The PDK used here is IHP SG13G2 with a modified .lib file: the timing, capacitance and power values were changed, while the .lef, .gds and wire RC files are unchanged. All results below are for the modified .lib, and differ from what the original PDK gives.

$ cat src/rtl/result_display_driver.sv
// Signed-product display driver: sequential double-dabble BCD conversion feeding a
// 4-digit multiplexed 7-segment scan with a sign LED.
module result_display_driver #(
  parameter int REFRESH_DIV = 27000,
  parameter int MAG_W       = 14
) (
  input  logic             clk,
  input  logic             rst,
  input  logic [MAG_W-1:0] prod_i,
  input  logic             signo_i,
  input  logic             valid_i,
  output logic             ready_o,
  output logic [3:0]       anodo_o,
  output logic [6:0]       seg_o,
  output logic             signo_o
);
  localparam int CW = (REFRESH_DIV > 2) ? $clog2(REFRESH_DIV) : 1;
  localparam int BW = (MAG_W > 2) ? $clog2(MAG_W) : 1;

  localparam logic [6:0] SEG_BLANK = 7'b1111111;
  localparam logic [6:0] SEG_DASH  = 7'b0111111;

  typedef enum logic [1:0] {IDLE, CONV, LOAD} state_t;

  function automatic logic [6:0] seg_of(input logic [3:0] d);
    case (d)
      4'd0:    seg_of = 7'b1000000;
      4'd1:    seg_of = 7'b1111001;
      4'd2:    seg_of = 7'b0100100;
      4'd3:    seg_of = 7'b0110000;
      4'd4:    seg_of = 7'b0011001;
      4'd5:    seg_of = 7'b0010010;
      4'd6:    seg_of = 7'b0000010;
      4'd7:    seg_of = 7'b1111000;
      4'd8:    seg_of = 7'b0000000;
      4'd9:    seg_of = 7'b0010000;
      default: seg_of = SEG_BLANK;
    endcase
  endfunction

  state_t           state, state_nxt;
  logic [MAG_W-1:0] sh;
  logic [15:0]      bcd, bcd_adj;
  logic             ovf, sgn;
  logic [BW-1:0]    bit_cnt;
  logic [3:0][6:0]  dig;
  logic [CW-1:0]    cnt;
  logic [1:0]       idx, idx_nxt;
  logic             wrap;

  assign ready_o = (state == IDLE);

  always_ff @(posedge clk or posedge rst) begin
    if (rst) state <= IDLE;
    else     state <= state_nxt;
  end

  always_comb begin
    state_nxt = state;
    case (state)
      IDLE:    if (valid_i) state_nxt = CONV;
      CONV:    if (bit_cnt == '0) state_nxt = LOAD;
      LOAD:    state_nxt = IDLE;
      default: state_nxt = IDLE;
    endcase
  end

  // add-3 correction on every digit before the shift
  always_comb begin
    bcd_adj = bcd;
    for (int i = 0; i < 4; i++)
      if (bcd[i*4 +: 4] >= 4'd5) bcd_adj[i*4 +: 4] = bcd[i*4 +: 4] + 4'd3;
  end

  always_ff @(posedge clk or posedge rst) begin
    if (rst) begin
      sh      <= '0;
      bcd     <= '0;
      ovf     <= 1'b0;
      sgn     <= 1'b0;
      bit_cnt <= '0;
      dig     <= {4{SEG_BLANK}};
      signo_o <= 1'b0;
    end else begin
      case (state)
        IDLE: if (valid_i) begin
          sh      <= prod_i;
          sgn     <= signo_i;
          bcd     <= '0;
          ovf     <= 1'b0;
          bit_cnt <= BW'(MAG_W-1);
        end
        CONV: begin
          // bit leaving digit3 means the value no longer fits in four digits
          bcd     <= {bcd_adj[14:0], sh[MAG_W-1]};
          ovf     <= ovf | bcd_adj[15];
          sh      <= sh << 1;
          bit_cnt <= bit_cnt - 1'b1;
        end
        LOAD: begin
          if (ovf) begin
            dig     <= {4{SEG_DASH}};
            signo_o <= 1'b0;
          end else begin
            dig[0]  <= seg_of(bcd[3:0]);
            dig[1]  <= (bcd[15:4] == '0) ? SEG_BLANK : seg_of(bcd[7:4]);
            dig[2]  <= (bcd[15:8] == '0) ? SEG_BLANK : seg_of(bcd[11:8]);
            dig[3]  <= (bcd[15:12] == '0) ? SEG_BLANK : seg_of(bcd[15:12]);
            signo_o <= sgn & (bcd != '0);
          end
        end
        default: ;
      endcase
    end
  end

  assign wrap    = (cnt == CW'(REFRESH_DIV-1));
  assign idx_nxt = wrap ? idx + 2'd1 : idx;

  // scan runs freely, independent of the conversion FSM
  always_ff @(posedge clk or posedge rst) begin
    if (rst) begin
      cnt     <= '0;
      idx     <= '0;
      anodo_o <= 4'b1110;
      seg_o   <= SEG_BLANK;
    end else begin
      cnt     <= wrap ? '0 : cnt + 1'b1;
      idx     <= idx_nxt;
      anodo_o <= ~(4'b0001 << idx_nxt);
      seg_o   <= dig[idx_nxt];
    end
  end
endmodule

$ cat config.mk
export PLATFORM = ihp-sg13g2
export DESIGN_NAME = result_display_driver
export DESIGN_NICKNAME = d
export VERILOG_FILES = /design/src/rtl/result_display_driver.sv
export SDC_FILE = /design/constraint.sdc
export NUM_CORES = 1
export LEC_CHECK = 0
export BUFFER_PORTS_ARGS = -buffer_cell sg13g2_buf_2
export CAP_MARGIN = 10
export CORE_MARGIN = 20
export CORE_UTILIZATION = 55
export DETAILED_ROUTE_END_ITERATION = 16
export LIB_FILES = /design/modified/sg13g2_stdcell_typ_1p20V_25C.lib
export PLACE_DENSITY = 0.81
export SLEW_MARGIN = 20
export SYNTH_ARGS = -nofsm -noshare
export SYNTH_HDL_FRONTEND = slang
export SYNTH_SLANG_ARGS = --single-unit
$ cat constraint.sdc
create_clock -name clk -period 2.9 [get_ports clk]
set_input_delay 0.145 -clock clk [delete_from_list [all_inputs] [get_ports clk]]
set_output_delay 0.145 -clock clk [all_outputs]
set_load 0.03 [all_outputs]
$ cat ihp-sg13g2_excerpts/config.mk
# From ihp-sg13g2/config.mk (excerpt)
# A value set with ?= is a default, which the design's own settings replace.
export DONT_USE_CELLS += \
sg13g2_lgcp_1 \
sg13g2_sighold \
sg13g2_slgcp_1 \
sg13g2_dfrbp_2
export IO_PLACER_V ?= Metal2
export IO_PLACER_H ?= Metal3
export MIN_ROUTING_LAYER    ?= Metal2
export MAX_ROUTING_LAYER    ?= Metal5
$ cat ihp-sg13g2_excerpts/tech.lef
# From ihp-sg13g2/lef/sg13g2_tech.lef (excerpt)
LAYER Metal1
  TYPE ROUTING ;
  DIRECTION HORIZONTAL ;
  PITCH 0.42 ;
  WIDTH 0.16 ;
END Metal1
LAYER Metal2
  TYPE ROUTING ;
  DIRECTION VERTICAL ;
  PITCH 0.48 ;
  WIDTH 0.20 ;
END Metal2
LAYER Metal3
  TYPE ROUTING ;
  DIRECTION HORIZONTAL ;
  PITCH 0.42 ;
  WIDTH 0.20 ;
END Metal3
LAYER Metal4
  TYPE ROUTING ;
  DIRECTION VERTICAL ;
  PITCH 0.48 ;
  WIDTH 0.20 ;
END Metal4
LAYER Metal5
  TYPE ROUTING ;
  DIRECTION HORIZONTAL ;
  PITCH 0.42 ;
  WIDTH 0.20 ;
END Metal5
# From ihp-sg13g2/lef/sg13g2_stdcell.lef (excerpt)
SITE CoreSite
  CLASS CORE ;
  SIZE 0.48 BY 3.78 ;
END CoreSite
$ cat ihp-sg13g2_excerpts/setRC.tcl
# From ihp-sg13g2/setRC.tcl (excerpt)
# Resistance in kohm and capacitance in pF, per um of wire. Final timing uses extracted values instead.
set_layer_rc -layer Metal2 -resistance 2.53519E-03 -capacitance 1.69121E-04
set_layer_rc -layer Metal3 -resistance 1.54329E-03 -capacitance 1.82832E-04
set_layer_rc -layer Metal4 -resistance 6.31424E-04 -capacitance 1.66454E-04
set_layer_rc -layer Metal5 -resistance 6.84051E-04 -capacitance 8.57431E-05
set_wire_rc -signal -resistance 2.07259E-03 -capacitance 1.73072E-04
set_wire_rc -clock -resistance 2.48603E-03 -capacitance 1.44812E-04
$ cat ihp-sg13g2_excerpts/modified/cells.lib
/* modified .lib (not the original values) */
/* Excerpt of the modified library that the flow read. It holds, for a selection of cell families,
   the type with the most total area after synthesis of run 1. It also covers part of the worst
   setup path after layout of run 1. Some of that path's arcs have their delay table, with only the
   index points near the path's slews and loads. Of an arc's conditions, only those that set its
   delay on the path are kept. The other tables are samples, cut to their first index points. Other
   cells, attributes and tables are omitted. */
/* /design/modified/sg13g2_stdcell_typ_1p20V_25C.lib (modified) */
library (sg13g2_stdcell_typ_1p20V_25C) {
  delay_model : table_lookup;
  capacitive_load_unit (1,pf);
  leakage_power_unit : "1pW";
  time_unit : "1ns";
  voltage_unit : "1V";
  nom_voltage : 1.2;
  power_lut_template (POWER_7x7ds1) {
    variable_1 : input_transition_time;
    variable_2 : total_output_net_capacitance;
  }
  lu_table_template (TIMING_DELAY_7x7ds1) {
    variable_1 : input_net_transition;
    variable_2 : total_output_net_capacitance;
  }
  power_lut_template (passive_POWER_7x1ds1) {
    variable_1 : input_transition_time;
  }
  cell (sg13g2_a221oi_1) {
    area : 14.5152;
    pin (Y) {
      direction : "output";
      function : "!((A1*A2)+(B1*B2)+C1)";
      timing () {
        related_pin : "B2";
        timing_sense : negative_unate;
        timing_type : combinational;
        when : "(A1 * !A2 * B1 * !C1)";
        cell_rise (TIMING_DELAY_7x7ds1) {
          index_1 ("0.0966, 0.174");
          index_2 ("0.001, 0.0234");
          values ( \
            "0.151256, 0.374725", \
            "0.174813, 0.404419" \
          );
        }
      }
    }
    pin (A1) {
      direction : "input";
      capacitance : 0.00320387;
      rise_capacitance : 0.00317655;
      fall_capacitance : 0.0032312;
    }
    pin (A2) {
      direction : "input";
      capacitance : 0.00324267;
      rise_capacitance : 0.00329482;
      fall_capacitance : 0.00319053;
    }
    pin (B1) {
      direction : "input";
      capacitance : 0.00315849;
      rise_capacitance : 0.00314951;
      fall_capacitance : 0.00316748;
    }
    pin (B2) {
      direction : "input";
      capacitance : 0.00326224;
      rise_capacitance : 0.00333207;
      fall_capacitance : 0.00319242;
    }
    pin (C1) {
      direction : "input";
      capacitance : 0.00308437;
      rise_capacitance : 0.00316804;
      fall_capacitance : 0.0030007;
    }
  }
  cell (sg13g2_a22oi_1) {
    area : 10.8486;
    cell_leakage_power : 154.14;
    pin (Y) {
      direction : "output";
      function : "!((A1*A2)+(B1*B2))";
    }
    pin (A1) {
      direction : "input";
      capacitance : 0.0033519;
      rise_capacitance : 0.00332702;
      fall_capacitance : 0.00337678;
    }
    pin (A2) {
      direction : "input";
      capacitance : 0.00334335;
      rise_capacitance : 0.00339882;
      fall_capacitance : 0.00328788;
    }
    pin (B1) {
      direction : "input";
      capacitance : 0.0032809;
      rise_capacitance : 0.00342905;
      fall_capacitance : 0.00313276;
    }
    pin (B2) {
      direction : "input";
      capacitance : 0.00325662;
      rise_capacitance : 0.00332509;
      fall_capacitance : 0.00318816;
    }
  }
  cell (sg13g2_and3_1) {
    area : 12.7008;
    cell_leakage_power : 215.593;
    pin (X) {
      direction : "output";
      function : "(A*B*C)";
      timing () {
        related_pin : "A";
        timing_sense : positive_unate;
        timing_type : combinational;
        cell_rise (TIMING_DELAY_7x7ds1) {
          index_1 ("0.0186, 0.0966, 0.174");
          index_2 ("0.001, 0.0234, 0.039");
          values ( \
            "0.0881024, 0.162198, 0.205282", \
            "0.119266, 0.193862, 0.237228", \
            "0.141952, 0.218052, 0.261439" \
          );
        }
      }
    }
    pin (A) {
      direction : "input";
      capacitance : 0.00238358;
      rise_capacitance : 0.00237688;
      fall_capacitance : 0.00239026;
    }
    pin (B) {
      direction : "input";
      capacitance : 0.00236355;
      rise_capacitance : 0.00240314;
      fall_capacitance : 0.00232395;
    }
    pin (C) {
      direction : "input";
      capacitance : 0.00237113;
      rise_capacitance : 0.00242201;
      fall_capacitance : 0.00232025;
    }
  }
  cell (sg13g2_buf_1) {
    area : 7.2576;
    cell_leakage_power : 202.983;
    pin (X) {
      direction : "output";
      function : "A";
      timing () {
        related_pin : "A";
        timing_sense : positive_unate;
        timing_type : combinational;
        cell_rise (TIMING_DELAY_7x7ds1) {
          index_1 ("0.174, 0.3294");
          index_2 ("0.0234, 0.039, 0.0648");
          values ( \
            "0.150286, 0.188622, 0.251926", \
            "0.17838, 0.216644, 0.279661" \
          );
        }
      }
    }
    pin (A) {
      direction : "input";
      capacitance : 0.00287451;
      rise_capacitance : 0.00291177;
      fall_capacitance : 0.00283724;
    }
  }
  cell (sg13g2_dfrbpq_1) {
    area : 48.9888;
    cell_leakage_power : 806.615;
    pin (Q) {
      direction : "output";
      function : "IQ";
      timing () {
        related_pin : "CLK";
        timing_sense : non_unate;
        timing_type : rising_edge;
        cell_rise (TIMING_DELAY_7x7ds1) {
          index_1 ("0.0186, 0.0966");
          index_2 ("0.001, 0.0234, 0.039");
          values ( \
            "0.173506, 0.245927, 0.294008", \
            "0.21521, 0.288269, 0.336479" \
          );
        }
      }
    }
    pin (CLK) {
      direction : "input";
      capacitance : 0.00268659;
      rise_capacitance : 0.00288027;
      fall_capacitance : 0.00246063;
      internal_power () {
        rise_power (passive_POWER_7x1ds1) {
          index_1 ("0.0186, 0.0966");
          values ( \
            "0.0135876, 0.0131124" \
          );
        }
      }
    }
    pin (D) {
      direction : "input";
      capacitance : 0.00137703;
      rise_capacitance : 0.00136724;
      fall_capacitance : 0.00138683;
    }
    pin (RESET_B) {
      direction : "input";
      capacitance : 0.00493406;
      rise_capacitance : 0.00494369;
      fall_capacitance : 0.00492603;
    }
    ff (IQ,IQN) {
      clear : "RESET_B'";
      clocked_on : "CLK";
      next_state : "D";
    }
  }
  cell (sg13g2_inv_1) {
    area : 5.4432;
    cell_leakage_power : 110.886;
    pin (Y) {
      direction : "output";
      function : "!(A)";
      timing () {
        related_pin : "A";
        timing_sense : negative_unate;
        timing_type : combinational;
        cell_rise (TIMING_DELAY_7x7ds1) {
          index_1 ("0.0186, 0.0966");
          index_2 ("0.001, 0.0234, 0.039");
          values ( \
            "0.0298188, 0.123101, 0.185799", \
            "0.0577584, 0.1847, 0.249896" \
          );
        }
      }
    }
    pin (A) {
      direction : "input";
      capacitance : 0.00289612;
      rise_capacitance : 0.00294839;
      fall_capacitance : 0.00284387;
    }
  }
  cell (sg13g2_mux2_1) {
    area : 18.144;
    cell_leakage_power : 298.07;
    pin (X) {
      direction : "output";
      function : "(!S*A0)+(S*A1)";
      timing () {
        related_pin : "A0";
        timing_sense : positive_unate;
        timing_type : combinational;
        cell_rise (TIMING_DELAY_7x7ds1) {
          index_1 ("0.0186, 0.0966");
          index_2 ("0.001, 0.0234");
          values ( \
            "0.107312, 0.203237", \
            "0.155551, 0.251927" \
          );
        }
      }
    }
    pin (A0) {
      direction : "input";
      capacitance : 0.00255811;
      rise_capacitance : 0.00259717;
      fall_capacitance : 0.00251903;
    }
    pin (A1) {
      direction : "input";
      capacitance : 0.00265384;
      rise_capacitance : 0.00269275;
      fall_capacitance : 0.00261493;
    }
    pin (S) {
      direction : "input";
      capacitance : 0.00464629;
      rise_capacitance : 0.00468886;
      fall_capacitance : 0.00460371;
    }
  }
  cell (sg13g2_nand2_1) {
    area : 7.2576;
    cell_leakage_power : 94.2449;
    pin (Y) {
      direction : "output";
      function : "!(A*B)";
      internal_power () {
        related_pin : "B";
        rise_power (POWER_7x7ds1) {
          index_1 ("0.0186, 0.0966");
          index_2 ("0.001, 0.0234, 0.039");
          values ( \
            "0.00251278, 0.00270283, 0.00267104", \
            "0.00231626, 0.00252747, 0.00253417" \
          );
        }
      }
    }
    pin (A) {
      direction : "input";
      capacitance : 0.00366513;
      rise_capacitance : 0.0037181;
      fall_capacitance : 0.00361216;
    }
    pin (B) {
      direction : "input";
      capacitance : 0.00378221;
      rise_capacitance : 0.00393196;
      fall_capacitance : 0.00363245;
    }
  }
  cell (sg13g2_nand4_1) {
    area : 10.8864;
    pin (Y) {
      direction : "output";
      function : "!(A*B*C*D)";
      timing () {
        related_pin : "C";
        timing_sense : negative_unate;
        timing_type : combinational;
        cell_fall (TIMING_DELAY_7x7ds1) {
          index_1 ("0.0186, 0.0966");
          index_2 ("0.001, 0.0234, 0.039");
          values ( \
            "0.111657, 0.362531, 0.535266", \
            "0.147824, 0.404814, 0.578137" \
          );
        }
      }
    }
    pin (A) {
      direction : "input";
      capacitance : 0.00364621;
      rise_capacitance : 0.00368614;
      fall_capacitance : 0.00360627;
    }
    pin (B) {
      direction : "input";
      capacitance : 0.00382313;
      rise_capacitance : 0.00394586;
      fall_capacitance : 0.00370039;
    }
    pin (C) {
      direction : "input";
      capacitance : 0.00384692;
      rise_capacitance : 0.00398579;
      fall_capacitance : 0.00370804;
    }
    pin (D) {
      direction : "input";
      capacitance : 0.00380916;
      rise_capacitance : 0.00396401;
      fall_capacitance : 0.00365432;
    }
  }
  cell (sg13g2_nor2_1) {
    area : 7.2576;
    cell_leakage_power : 142.628;
    pin (Y) {
      direction : "output";
      function : "!(A+B)";
      timing () {
        related_pin : "A";
        timing_sense : negative_unate;
        timing_type : combinational;
        cell_rise (TIMING_DELAY_7x7ds1) {
          index_1 ("0.174, 0.3294, 0.6408");
          index_2 ("0.0234, 0.039");
          values ( \
            "0.210388, 0.293408", \
            "0.253857, 0.342716", \
            "0.322807, 0.426419" \
          );
        }
      }
    }
    pin (A) {
      direction : "input";
      capacitance : 0.00316231;
      rise_capacitance : 0.00313267;
      fall_capacitance : 0.00319195;
    }
    pin (B) {
      direction : "input";
      capacitance : 0.00303582;
      rise_capacitance : 0.00311248;
      fall_capacitance : 0.00295915;
    }
  }
  cell (sg13g2_o21ai_1) {
    area : 9.072;
    cell_leakage_power : 174.763;
    pin (Y) {
      direction : "output";
      function : "!((A1+A2)*B1)";
      timing () {
        related_pin : "A1";
        timing_sense : negative_unate;
        timing_type : combinational;
        cell_rise (TIMING_DELAY_7x7ds1) {
          index_1 ("0.0186, 0.0966, 0.174");
          index_2 ("0.001, 0.0234");
          values ( \
            "0.0588205, 0.196792", \
            "0.0839065, 0.225308", \
            "0.100218, 0.249713" \
          );
        }
      }
      internal_power () {
        related_pin : "B1";
        rise_power (POWER_7x7ds1) {
          index_1 ("0.0186, 0.0966, 0.174");
          index_2 ("0.001, 0.0234");
          values ( \
            "0.00260647, 0.00339688", \
            "0.00237043, 0.00303362", \
            "0.00259863, 0.00281099" \
          );
        }
      }
    }
    pin (A1) {
      direction : "input";
      capacitance : 0.0032704;
      rise_capacitance : 0.00336025;
      fall_capacitance : 0.00318055;
    }
    pin (A2) {
      direction : "input";
      capacitance : 0.00324038;
      rise_capacitance : 0.00342171;
      fall_capacitance : 0.00305905;
    }
    pin (B1) {
      direction : "input";
      capacitance : 0.00311334;
      rise_capacitance : 0.00320063;
      fall_capacitance : 0.00302605;
    }
  }
  cell (sg13g2_or2_1) {
    area : 9.072;
    cell_leakage_power : 121.789;
    pin (X) {
      direction : "output";
      function : "(A+B)";
      timing () {
        related_pin : "A";
        timing_sense : positive_unate;
        timing_type : combinational;
        cell_rise (TIMING_DELAY_7x7ds1) {
          index_1 ("0.0186, 0.0966, 0.174");
          index_2 ("0.001, 0.0234");
          values ( \
            "0.0890594, 0.193299", \
            "0.147778, 0.252844", \
            "0.185645, 0.292085" \
          );
        }
      }
    }
    pin (A) {
      direction : "input";
      capacitance : 0.00278969;
      rise_capacitance : 0.00277901;
      fall_capacitance : 0.00280035;
    }
    pin (B) {
      direction : "input";
      capacitance : 0.00259575;
      rise_capacitance : 0.00265432;
      fall_capacitance : 0.00253716;
    }
  }
  cell (sg13g2_xnor2_1) {
    area : 14.5152;
    cell_leakage_power : 315.523;
    pin (Y) {
      direction : "output";
      function : "!(A^B)";
      timing () {
        related_pin : "B";
        timing_sense : non_unate;
        timing_type : combinational;
        cell_fall (TIMING_DELAY_7x7ds1) {
          index_1 ("0.0186, 0.0966, 0.174, 0.3294");
          index_2 ("0.001, 0.0234, 0.039");
          values ( \
            "0.0354614, 0.11649, 0.170917", \
            "0.057401, 0.147532, 0.202684", \
            "0.0708245, 0.17398, 0.231692", \
            "0.0881467, 0.217625, 0.28239" \
          );
        }
      }
    }
    pin (A) {
      direction : "input";
      capacitance : 0.00489096;
      rise_capacitance : 0.00491983;
      fall_capacitance : 0.00486208;
    }
    pin (B) {
      direction : "input";
      capacitance : 0.00442683;
      rise_capacitance : 0.00444536;
      fall_capacitance : 0.0044083;
    }
  }
}
(results with the modified .lib)
# Use of the excerpt's cells after synthesis of run 1
# synth_cell_usage
cell_type	count	total_area_um2
dfrbpq_1	95	4653.9
o21ai_1	71	644.1
nand2_1	73	529.8
nor2_1	44	319.3
a22oi_1	29	314.6
buf_1	39	283.0
mux2_1	15	272.2
xnor2_1	18	261.3
inv_1	39	212.3
or2_1	9	81.6
nand4_1	7	76.2
and3_1	4	50.8
a221oi_1	2	29.0
other types (16)	140	1397.1
all cells	585	9125.3

# Cell delays on the worst setup path of the routed design of run 1
# With extracted wires. A load is pins plus wire; the timer also models wire resistance, so a delay can differ from the table's value at that load.
# layout_launch
kind	register -> register
launch_clock_arrival_ns	0.3257
# layout_path_arcs
cell_type	pins	edge_in_out	input_wire_delay_ns	input_slew_ns	fanout	load_pF	arc_delay_ns	t_out_ns
dfrbpq_1	CLK -> Q	rise -> rise	0.0000	0.0322	6	0.0259	0.2609	0.5866
nor2b_1	B_N -> Y	rise -> rise	0.0004	0.1232	2	0.0084	0.1421	0.7290
nand4_1	C -> Y	rise -> fall	0.0001	0.0830	4	0.0188	0.3451	1.0742
nor2_1	A -> Y	fall -> rise	0.0003	0.3310	7	0.0374	0.3339	1.4083
buf_1	A -> X	rise -> rise	0.0005	0.3089	7	0.0339	0.2004	1.6093
xnor2_1	B -> Y	rise -> fall	0.0002	0.1276	4	0.0160	0.1263	1.7357
a221oi_1	B2 -> Y	fall -> rise	0.0002	0.1099	1	0.0021	0.1667	1.9026
# layout_capture
arrival_time_ns	1.9026
required_ns	3.0622
setup_slack_ns	1.1596

(results with the modified .lib)
==> results of run 1 <==
==> worst max-delay path by stage <==
stage                      startpoint                   end  slack [ps]
floorplan                         rst  anodo_o[0]$_DFF_PP0_         190
global placement    cnt[11]$_DFF_PP0_    seg_o[6]$_DFF_PP1_        1330
detailed placement   cnt[0]$_DFF_PP0_    seg_o[2]$_DFF_PP1_        1240
CTS                  cnt[0]$_DFF_PP0_    seg_o[2]$_DFF_PP1_        1210
global route        cnt[11]$_DFF_PP0_    seg_o[6]$_DFF_PP1_        1040
finish              cnt[11]$_DFF_PP0_    seg_o[6]$_DFF_PP1_        1160
==> area by class of cell <==
| type | instances | share of cell area |
|---|---|---|
| sequential | 95 | 0.468 |
| inverter | 39 | 0.0214 |
| timing repair buffer | 92 | 0.0749 |
| clock buffer | 18 | 0.0402 |
| multi-input combinational | 407 | 0.395 |
==> where the power goes <==
group / switching (mW) / internal (mW) / total (mW)
Sequential: 0.179 / 2.78 / 2.96
Clock: 0.326 / 0.463 / 0.790
Combinational: 0.697 / 0.521 / 1.22
Total: 1.20 / 3.76 / 4.96
==> stage by stage <==
step	cell area (um^2)	utilization	total power, mW	std cells	setup WS (ps)
2_1_floorplan	9130	-	3.89	585	194
3_3_place_gp	9500	0.592	4.13	631	1330
3_5_place_dp	9500	0.592	4.19	631	1240
4_1_cts	9920	0.618	4.98	650	1210
5_1_grt	9940	0.619	5.19	651	1040
6_report	9940	0.619	4.96	651	1160
==> layout by cell type (no fill, tap or decap) <==
cell | Yosys | final
dfrbpq_1 | 95 | 95
nand2_1 | 73 | 73
o21ai_1 | 71 | 71
buf_1 | 39 | 59
nor2_1 | 44 | 44
inv_1 | 39 | 39
buf_2 | 4 | 32
a21oi_1 | 29 | 29
a22oi_1 | 29 | 29
nor3_1 | 29 | 29
nand3_1 | 19 | 19
xnor2_1 | 18 | 18
nor2b_1 | 18 | 18
buf_8 | 0 | 16
mux2_1 | 15 | 15
or2_1 | 9 | 9
nor4_1 | 8 | 8
nand2b_1 | 7 | 7
a21o_1 | 7 | 7
nand4_1 | 7 | 7
xor2_1 | 7 | 7
and3_1 | 4 | 4
and2_1 | 4 | 4
nor4_2 | 2 | 2
and4_1 | 2 | 2
a221oi_1 | 2 | 2
dlygate4sd3_1 | 0 | 2
nand2_2 | 1 | 1
nor2_2 | 1 | 1
nand3b_1 | 1 | 1
buf_4 | 1 | 1
==> cell families after synthesis <==
logic type | Yosys count | share of synthesized area
buffers and inverters | 83 | 0.0598
AO/OA/AOI/OAI | 138 | 0.147
flip-flops | 95 | 0.510
AND/OR/NAND/NOR | 229 | 0.214
multiplexers | 15 | 0.0298
XOR/XNOR | 25 | 0.0398
==> per-layer routing <==
metal   global-route usage  vias up  part of all wire
Metal5                   0        -           0.00066
Metal4             0.00112        2             0.051
Metal3               0.108      145              0.43
Metal2               0.199     1957              0.52
Metal1                   -     2198                 -
==> flip-flops by register name, summed over array words and instances (netlist names), 4 cells and up <==
register	count
sh	14
bcd	16
dig	28
anodo_o	4
cnt	15
seg_o	7
bit_cnt	4
==> worst max-delay path, stage by stage, from the launching register on <==
cell,delay [ps]
dfrbpq_1,260
nor2b_1,140
nand4_1,350
nor2_1,330
buf_1,200
xnor2_1,130
a221oi_1,170
==> metrics.txt, run 1 <==
gr ovfl total 0; placement row count 33; Worst R2R Start cnt[11]$_DFF_PP0_; worst slew pin tran 600 ps; final RePlAce weighted congestion 0.513; Ant. Diodes 0; CTS tree done; Via Count 4,302; share of the synthesized area in the top cell type 0.510; max_cap viols 0; critical path required time 3060 ps; # setup viols final 0; # DRC 0; sequential element share of the synthesized area 0.510; final hold vios 0; clock skew 10.3 ps; critical path arrival 1900 ps; chip height 169 um; initial drt markers 318; Worst Setup End Kind register; RR Endpoint seg_o[6]$_DFF_PP1_; register area 4650 um^2; port buffer count 30; Synth area leaders dfrbpq_1 51%, o21ai_1 7.1%, nand2_1 5.8%; first-pass GRT wire length 24,900 um; internal reg-to-reg setup slack 1160 ps; syn_nets 603; count leader, synth dfrbpq_1; DP HPWL 11,600 um; Initial DRT Pass Iterations 4; FMAX 0.575 GHz; vias per inst 6.61; min cycle time layout 1740 ps; global-route usage over all layers 0.0743; total CTS buffers 17; Fin Hold WS 36.1 ps; initial antenna violation count 0; P per Cell Area 500 nW/um^2; Initial Utilization 0.569; largest net degree at the start of global routing 17; top_reg_cell synth dfrbpq_1; Layout fillers 804; Post-CTS Setup Inserts 0; post-route ant nets 0; Root Buffer buf_4; Layout area overhead 8.87%; share of cells above drive strength 1 0.0814; WHS Path Cells 3; class of the worst hold path input port to register; synthesized netlist cell count 585; synth unique cells 29; WS Path Type register to register; Worst Path Max Fanout 7; synth warn 1; fin nets 670; hold path start prod_i[13]; Metal3 routed WL 6470 um; list of most frequent post-synthesis cells 95 x dfrbpq_1, 73 x nand2_1, 71 x o21ai_1; status finished with violations; multi-input combinational cell area 3930 um^2; Hold EP sh[13]$_DFFE_PP0P_; Setup crit start kind register; CTS Hold Bufs 1; register bit total from synthesis 95; Post-Syn Area 9130 um^2; Clock Latency Late Sink 330 ps; leakage power figure 491 nW; Die Width 169 um; setup TNS 0 ps; H-tree depth 4; max-fanout violation count 1; DRT Metal2 WL 7890 um; Clock transition at path regs 30 ps; CTS sink cnt 95; Syn Area/Cell 15.6 um^2; die area 28,500 um^2; Final Cycle Share 0.600; unrepaired setup endpoints after global routing no; dominant cell type by area after synthesis dfrbpq_1; vias in the first global route 4,190; VDD IR max 0.00401 V; tap cells 0; Slew HR 0.761; failing checks fanout limit; Detailed Route WL 15,100 um; Slew Viols, Final 0; R2R cell count 6; Core ar. 16,000 um^2; post-CTS sizing 0; wire per inst 23.2 um; # IOs 31; DR WL Metal4 771 um; CTS max path bufs 2
Note: power is estimated with default switching activity, not from simulation.
==> run 2, diff against run 1 <==
==> constraint.sdc (replaced) <==
create_clock -name clk -period 1.49 [get_ports clk]
set_input_delay 0.0745 -clock clk [delete_from_list [all_inputs] [get_ports clk]]
set_output_delay 0.0745 -clock clk [all_outputs]
set_load 0.03 [all_outputs]
(results with the modified .lib)
==> metrics.txt, run 2 (synthesized netlist as in run 1, its figures left out) <==
status finished with violations; failing checks fanout limit; register share of total power 0.590; Worst Path Max Fanout 7; CP startpoint cnt[1]$_DFF_PP0_; PnR worst setup slack 48.5 ps; Via Count 4,436; Final Cycle Share 0.967; internal power 7.39 mW; NetSw 2.38 mW; Layout area overhead 12.4%; tap cells 0; die area 28,500 um^2; class of the worst hold path input port to register; # setup viols final 0; final hold vios 0; worst slew pin tran 254 ps; biggest regs dig (28), bcd (16), cnt (15); largest net degree at the start of global routing 17; H-tree depth 4; most frequent cells in the layout 93 x dfrbpq_1, 82 x buf_1, 73 x nand2_1, 71 x o21ai_1, 44 x nor2_1; Detailed Route WL 15,600 um; fin nets 703; # DRC 0; Initial Utilization 0.569; FMAX 0.694 GHz; placement row count 33; clock skew 7.74 ps; Clk network pwr share 0.158; Worst Setup End Kind register; max FFs per register 28; share of cells above drive strength 1 0.0892; chip height 169 um; register area 4660 um^2; gr ovfl total 0; Area after DPL 9650 um^2; min cycle time layout 1440 ps; Slew Viols, Final 0; multi-input combinational cell area 3930 um^2; global-route usage over all layers 0.0770; Fin Hold WS 21.1 ps; CTS sink cnt 95; Layout fillers 788; cell area after layout 10,300 um^2; Ant. Diodes 0; # IOs 31; initial antenna violation count 0; final RePlAce weighted congestion 0.508; Core ar. 16,000 um^2; CTS tree done; max_cap viols 0; Slew HR 0.899; vias in the first global route 4,284; critical path arrival 1600 ps; DP HPWL 12,000 um; WS Path Type register to register; VDD IR max 0.00734 V; port buffer count 30; Setup WS pre-CTS -45.7 ps; Clock transition at path regs 30 ps; leakage power figure 481 nW; P per Cell Area 952 nW/um^2; post-route ant nets 0; total CTS buffers 17; sw frac 0.243; CTS max path bufs 2; initial drt markers 230; hold path start prod_i[5]; commonest non-fill, non-tap cell in the layout dfrbpq_1; first-pass GRT wire length 25,800 um; Die Width 169 um; wire per inst 22.8 um; Clock Latency Late Sink 330 ps; Final Util 0.639; register name with the most flops dig; combinational share of power 0.252; Root Buffer buf_4; Setup crit start kind register; max-fanout violation count 1; Worst R2R Start cnt[1]$_DFF_PP0_; critical path required time 1650 ps; Initial DRT Pass Iterations 4; vias per inst 6.49
-- run 2: cell types whose count changed in the layout (fill, tap and decap cells not counted), sizes merged --
cell and delta:
dlygate4sd3 +7, buf +26
-- run 2: worst max-delay path, cell delays in order (launching register included) --
cell and delay, ps:
dfrbpq_1 250, and3_2 170, nand3_1 120, buf_1 100, nor2_1 80, buf_2 140
mux2_1 250, nor4_1 160
-- run 2: metrics by stage --
step | power [mW] | TNS, ps | instances
after floorplan | 7.55 | 0 | 585
after global placement | 8.08 | 0 | 651
after detailed placement | 8.20 | -78.3 | 651
after CTS | 9.75 | 0 | 675
after global routing | 10.2 | -3.95 | 684
final | 9.77 | 0 | 684
-- run 2: path summary, 6_finish.rpt --
kind / end / slack, ps / cells after the start
max: seg_o[1]$_DFF_PP1_ / 50 / 7
min: sh[5]$_DFFE_PP0P_ / 20 / 4
max reg2reg: seg_o[1]$_DFF_PP1_ / 50 / 7
min reg2reg: cnt[10]$_DFF_PP0_ / 320 / 1
max in group asynchronous: cnt[13]$_DFF_PP0_ / 660 / 5
min in group asynchronous: dig[3]$_DFFE_PP1P_ / 350 / 3
-- run 2: area by class of cell --
class / count / area share
flip-flops and latches: 95 / 0.454
multi-input cells: 407 / 0.383
repair buffers: 125 / 0.103
clock buffers: 18 / 0.0389
inverters: 39 / 0.0212
-- run 2: what timing repair did --
item	4_1_cts	5_1_grt
pin swaps	1	5
gates resized for setup	1	4
setup buffers	2	4
setup endpoints to repair	5	19
hold buffers	4	5
hold endpoints to repair	4	7
-- run 2: power by group through the flow --
| stage | registers [mW] | clock network (mW) | logic [mW] |
|---|---|---|---|
| after CTS | 5.75 | 1.57 | 2.42 |
| after detailed placement | 5.79 | 0 | 2.40 |
| after global placement | 5.77 | 0 | 2.30 |
| final | 5.76 | 1.54 | 2.47 |
| after global routing | 5.81 | 1.67 | 2.74 |
| after floorplan | 5.63 | 0 | 1.91 |
-- run 2: per-layer routing --
| layer | GRT usage | vias up | routed length [um] |
|---|---|---|---|
| Metal1 | - | 2256 | - |
| Metal2 | 0.203 | 2041 | 8250 |
| Metal3 | 0.114 | 135 | 6670 |
| Metal4 | 0.00112 | 4 | 701 |
| Metal5 | 0 | - | 7 |
==> run 3, diff against run 2 <==
--- a/config.mk
+++ b/config.mk
@@ -12,7 +12,7 @@
 export DETAILED_ROUTE_END_ITERATION = 16
 export LIB_FILES = /design/modified/sg13g2_stdcell_typ_1p20V_25C.lib
 export PLACE_DENSITY = 0.81
-export SLEW_MARGIN = 20
+export REMOVE_ABC_BUFFERS = 1
 export SYNTH_ARGS = -nofsm -noshare
 export SYNTH_HDL_FRONTEND = slang
 export SYNTH_SLANG_ARGS = --single-unit
(results with the modified .lib)
==> metrics.txt, run 3 (synthesized netlist as in run 1, its figures left out) <==
status finished with violations; failing checks fanout limit; Slew Viols, Final 0; unrepaired setup endpoints after global routing yes; register name with the most flops dig; critical path arrival 1600 ps; share of cells above drive strength 1 0.0916; H-tree depth 4; max_cap viols 0; FMAX 0.688 GHz; DRT Metal2 WL 8210 um; setup TNS 0 ps; CTS tree done; max-fanout violation count 1; Setup crit start kind register; Worst Setup End Kind register; placement row count 33; Clock Latency Late Sink 320 ps; fin nets 696; Via Count 4,349; chip height 169 um; vias in the first global route 4,305; DR WL Metal4 758 um; leakage power figure 486 nW; CTS sink cnt 95; die area 28,500 um^2; total CTS buffers 17; # setup viols final 0; final hold vios 0; Final Cycle Share 0.975; Core ar. 16,000 um^2; DP HPWL 11,900 um; global-route usage over all layers 0.0763; VDD IR max 0.0138 V; class of the worst hold path input port to register; multi-input combinational cell area 3930 um^2; first-pass GRT wire length 25,700 um; P per Cell Area 953 nW/um^2; critical path required time 1640 ps; R2R cell count 7; final RePlAce weighted congestion 0.516; Post-Layout Cell Count 677; wire per inst 23.0 um; clock skew 3.59 ps; Detailed Route WL 15,500 um; CTS max path bufs 2; initial drt markers 274; # IOs 31; vias per inst 6.42; Slew HR 0.851; gr ovfl total 0; register area 4660 um^2; Root Buffer buf_4; Cells after DPL 650; max FFs per register 28; initial antenna violation count 0; commonest non-fill, non-tap cell in the layout dfrbpq_1; Clock transition at path regs 30 ps; # DRC 0; Worst Path Max Fanout 7; Layout fillers 771; Metal3 routed WL 6570 um; post-route ant nets 0; Initial DRT Pass Iterations 4; Initial Utilization 0.569; worst slew pin tran 373 ps; Die Width 169 um; port buffer count 30; tap cells 0; Layout area overhead 11.9%; biggest regs dig (28), bcd (16), cnt (15); min cycle time layout 1450 ps; most frequent cells in the layout 94 x dfrbpq_1, 74 x buf_1, 73 x nand2_1, 71 x o21ai_1, 44 x nor2_1; WHS Path Cells 4; largest net degree at the start of global routing 17; Ant. Diodes 0; WS Path Type register to register
[run 3: layout make-up]
cell class | count | share of cell area
Clock buffer | 18 | 0.0391
Inverter | 39 | 0.0208
Multi-Input combinational cell | 407 | 0.385
Sequential cell | 95 | 0.456
Timing Repair Buffer | 118 | 0.0997
[run 3: stage by stage]
stage	util	setup WS [ps]	instance area, um^2	total power, mW	hold WS (ps)
after detailed placement	0.604	53.6	9700	8.20	261
after global placement	0.604	136	9700	8.09	261
final	0.636	37.5	10200	9.73	23.0
after global routing	0.636	-78.3	10200	10.2	5.38
after CTS	0.633	1.09	10200	9.75	2.44
after floorplan	-	-1150	8790	7.45	195
[run 3: worst paths after layout]
| kind | start | to | slack [ps] |
|---|---|---|---|
| setup / recovery | cnt[0]$_DFF_PP0_ | seg_o[6]$_DFF_PP1_ | 40 |
| hold / removal | prod_i[1] | sh[1]$_DFFE_PP0P_ | 20 |
| setup reg to reg | cnt[0]$_DFF_PP0_ | seg_o[6]$_DFF_PP1_ | 40 |
| hold reg to reg | cnt[2]$_DFF_PP0_ | cnt[2]$_DFF_PP0_ | 310 |
| max in group asynchronous | rst | dig[3]$_DFFE_PP1P_ | 860 |
| min in group asynchronous | rst | bcd[6]$_DFFE_PP0P_ | 320 |
[run 3: report_power, final]
group | internal (mW) | total [mW] | switching (mW)
sequential | 5.40 | 5.75 | 0.346
combinational | 1.05 | 2.45 | 1.40
clock | 0.900 | 1.53 | 0.629
[run 3: layer usage]
| metal | up-vias | track usage | part of all wire |
|---|---|---|---|
| Metal5 | - | 0 | 0 |
| Metal4 | 0 | 0.000803 | 0.049 |
| Metal3 | 136 | 0.114 | 0.42 |
| Metal2 | 1969 | 0.201 | 0.53 |
| Metal1 | 2244 | - | - |
[run 3: worst max-delay path, stage by stage, from the launching register on]
cell and delay (ps):
dfrbpq_1 250, and3_1 190, nand3_1 180, nor2_1 120
buf_2 140, buf_2 120, xnor2_1 100, a221oi_1 180
[run 3: what timing repair did]
| action | 4_1_cts | 5_1_grt |
|---|---|---|
| hold endpoints to repair | 4 | 1 |
| endpoints found under the setup margin | 0 | 10 |
| setup buffers | 0 | 4 |
| resized for setup | 0 | 2 |
| hold buffers | 4 | 1 |
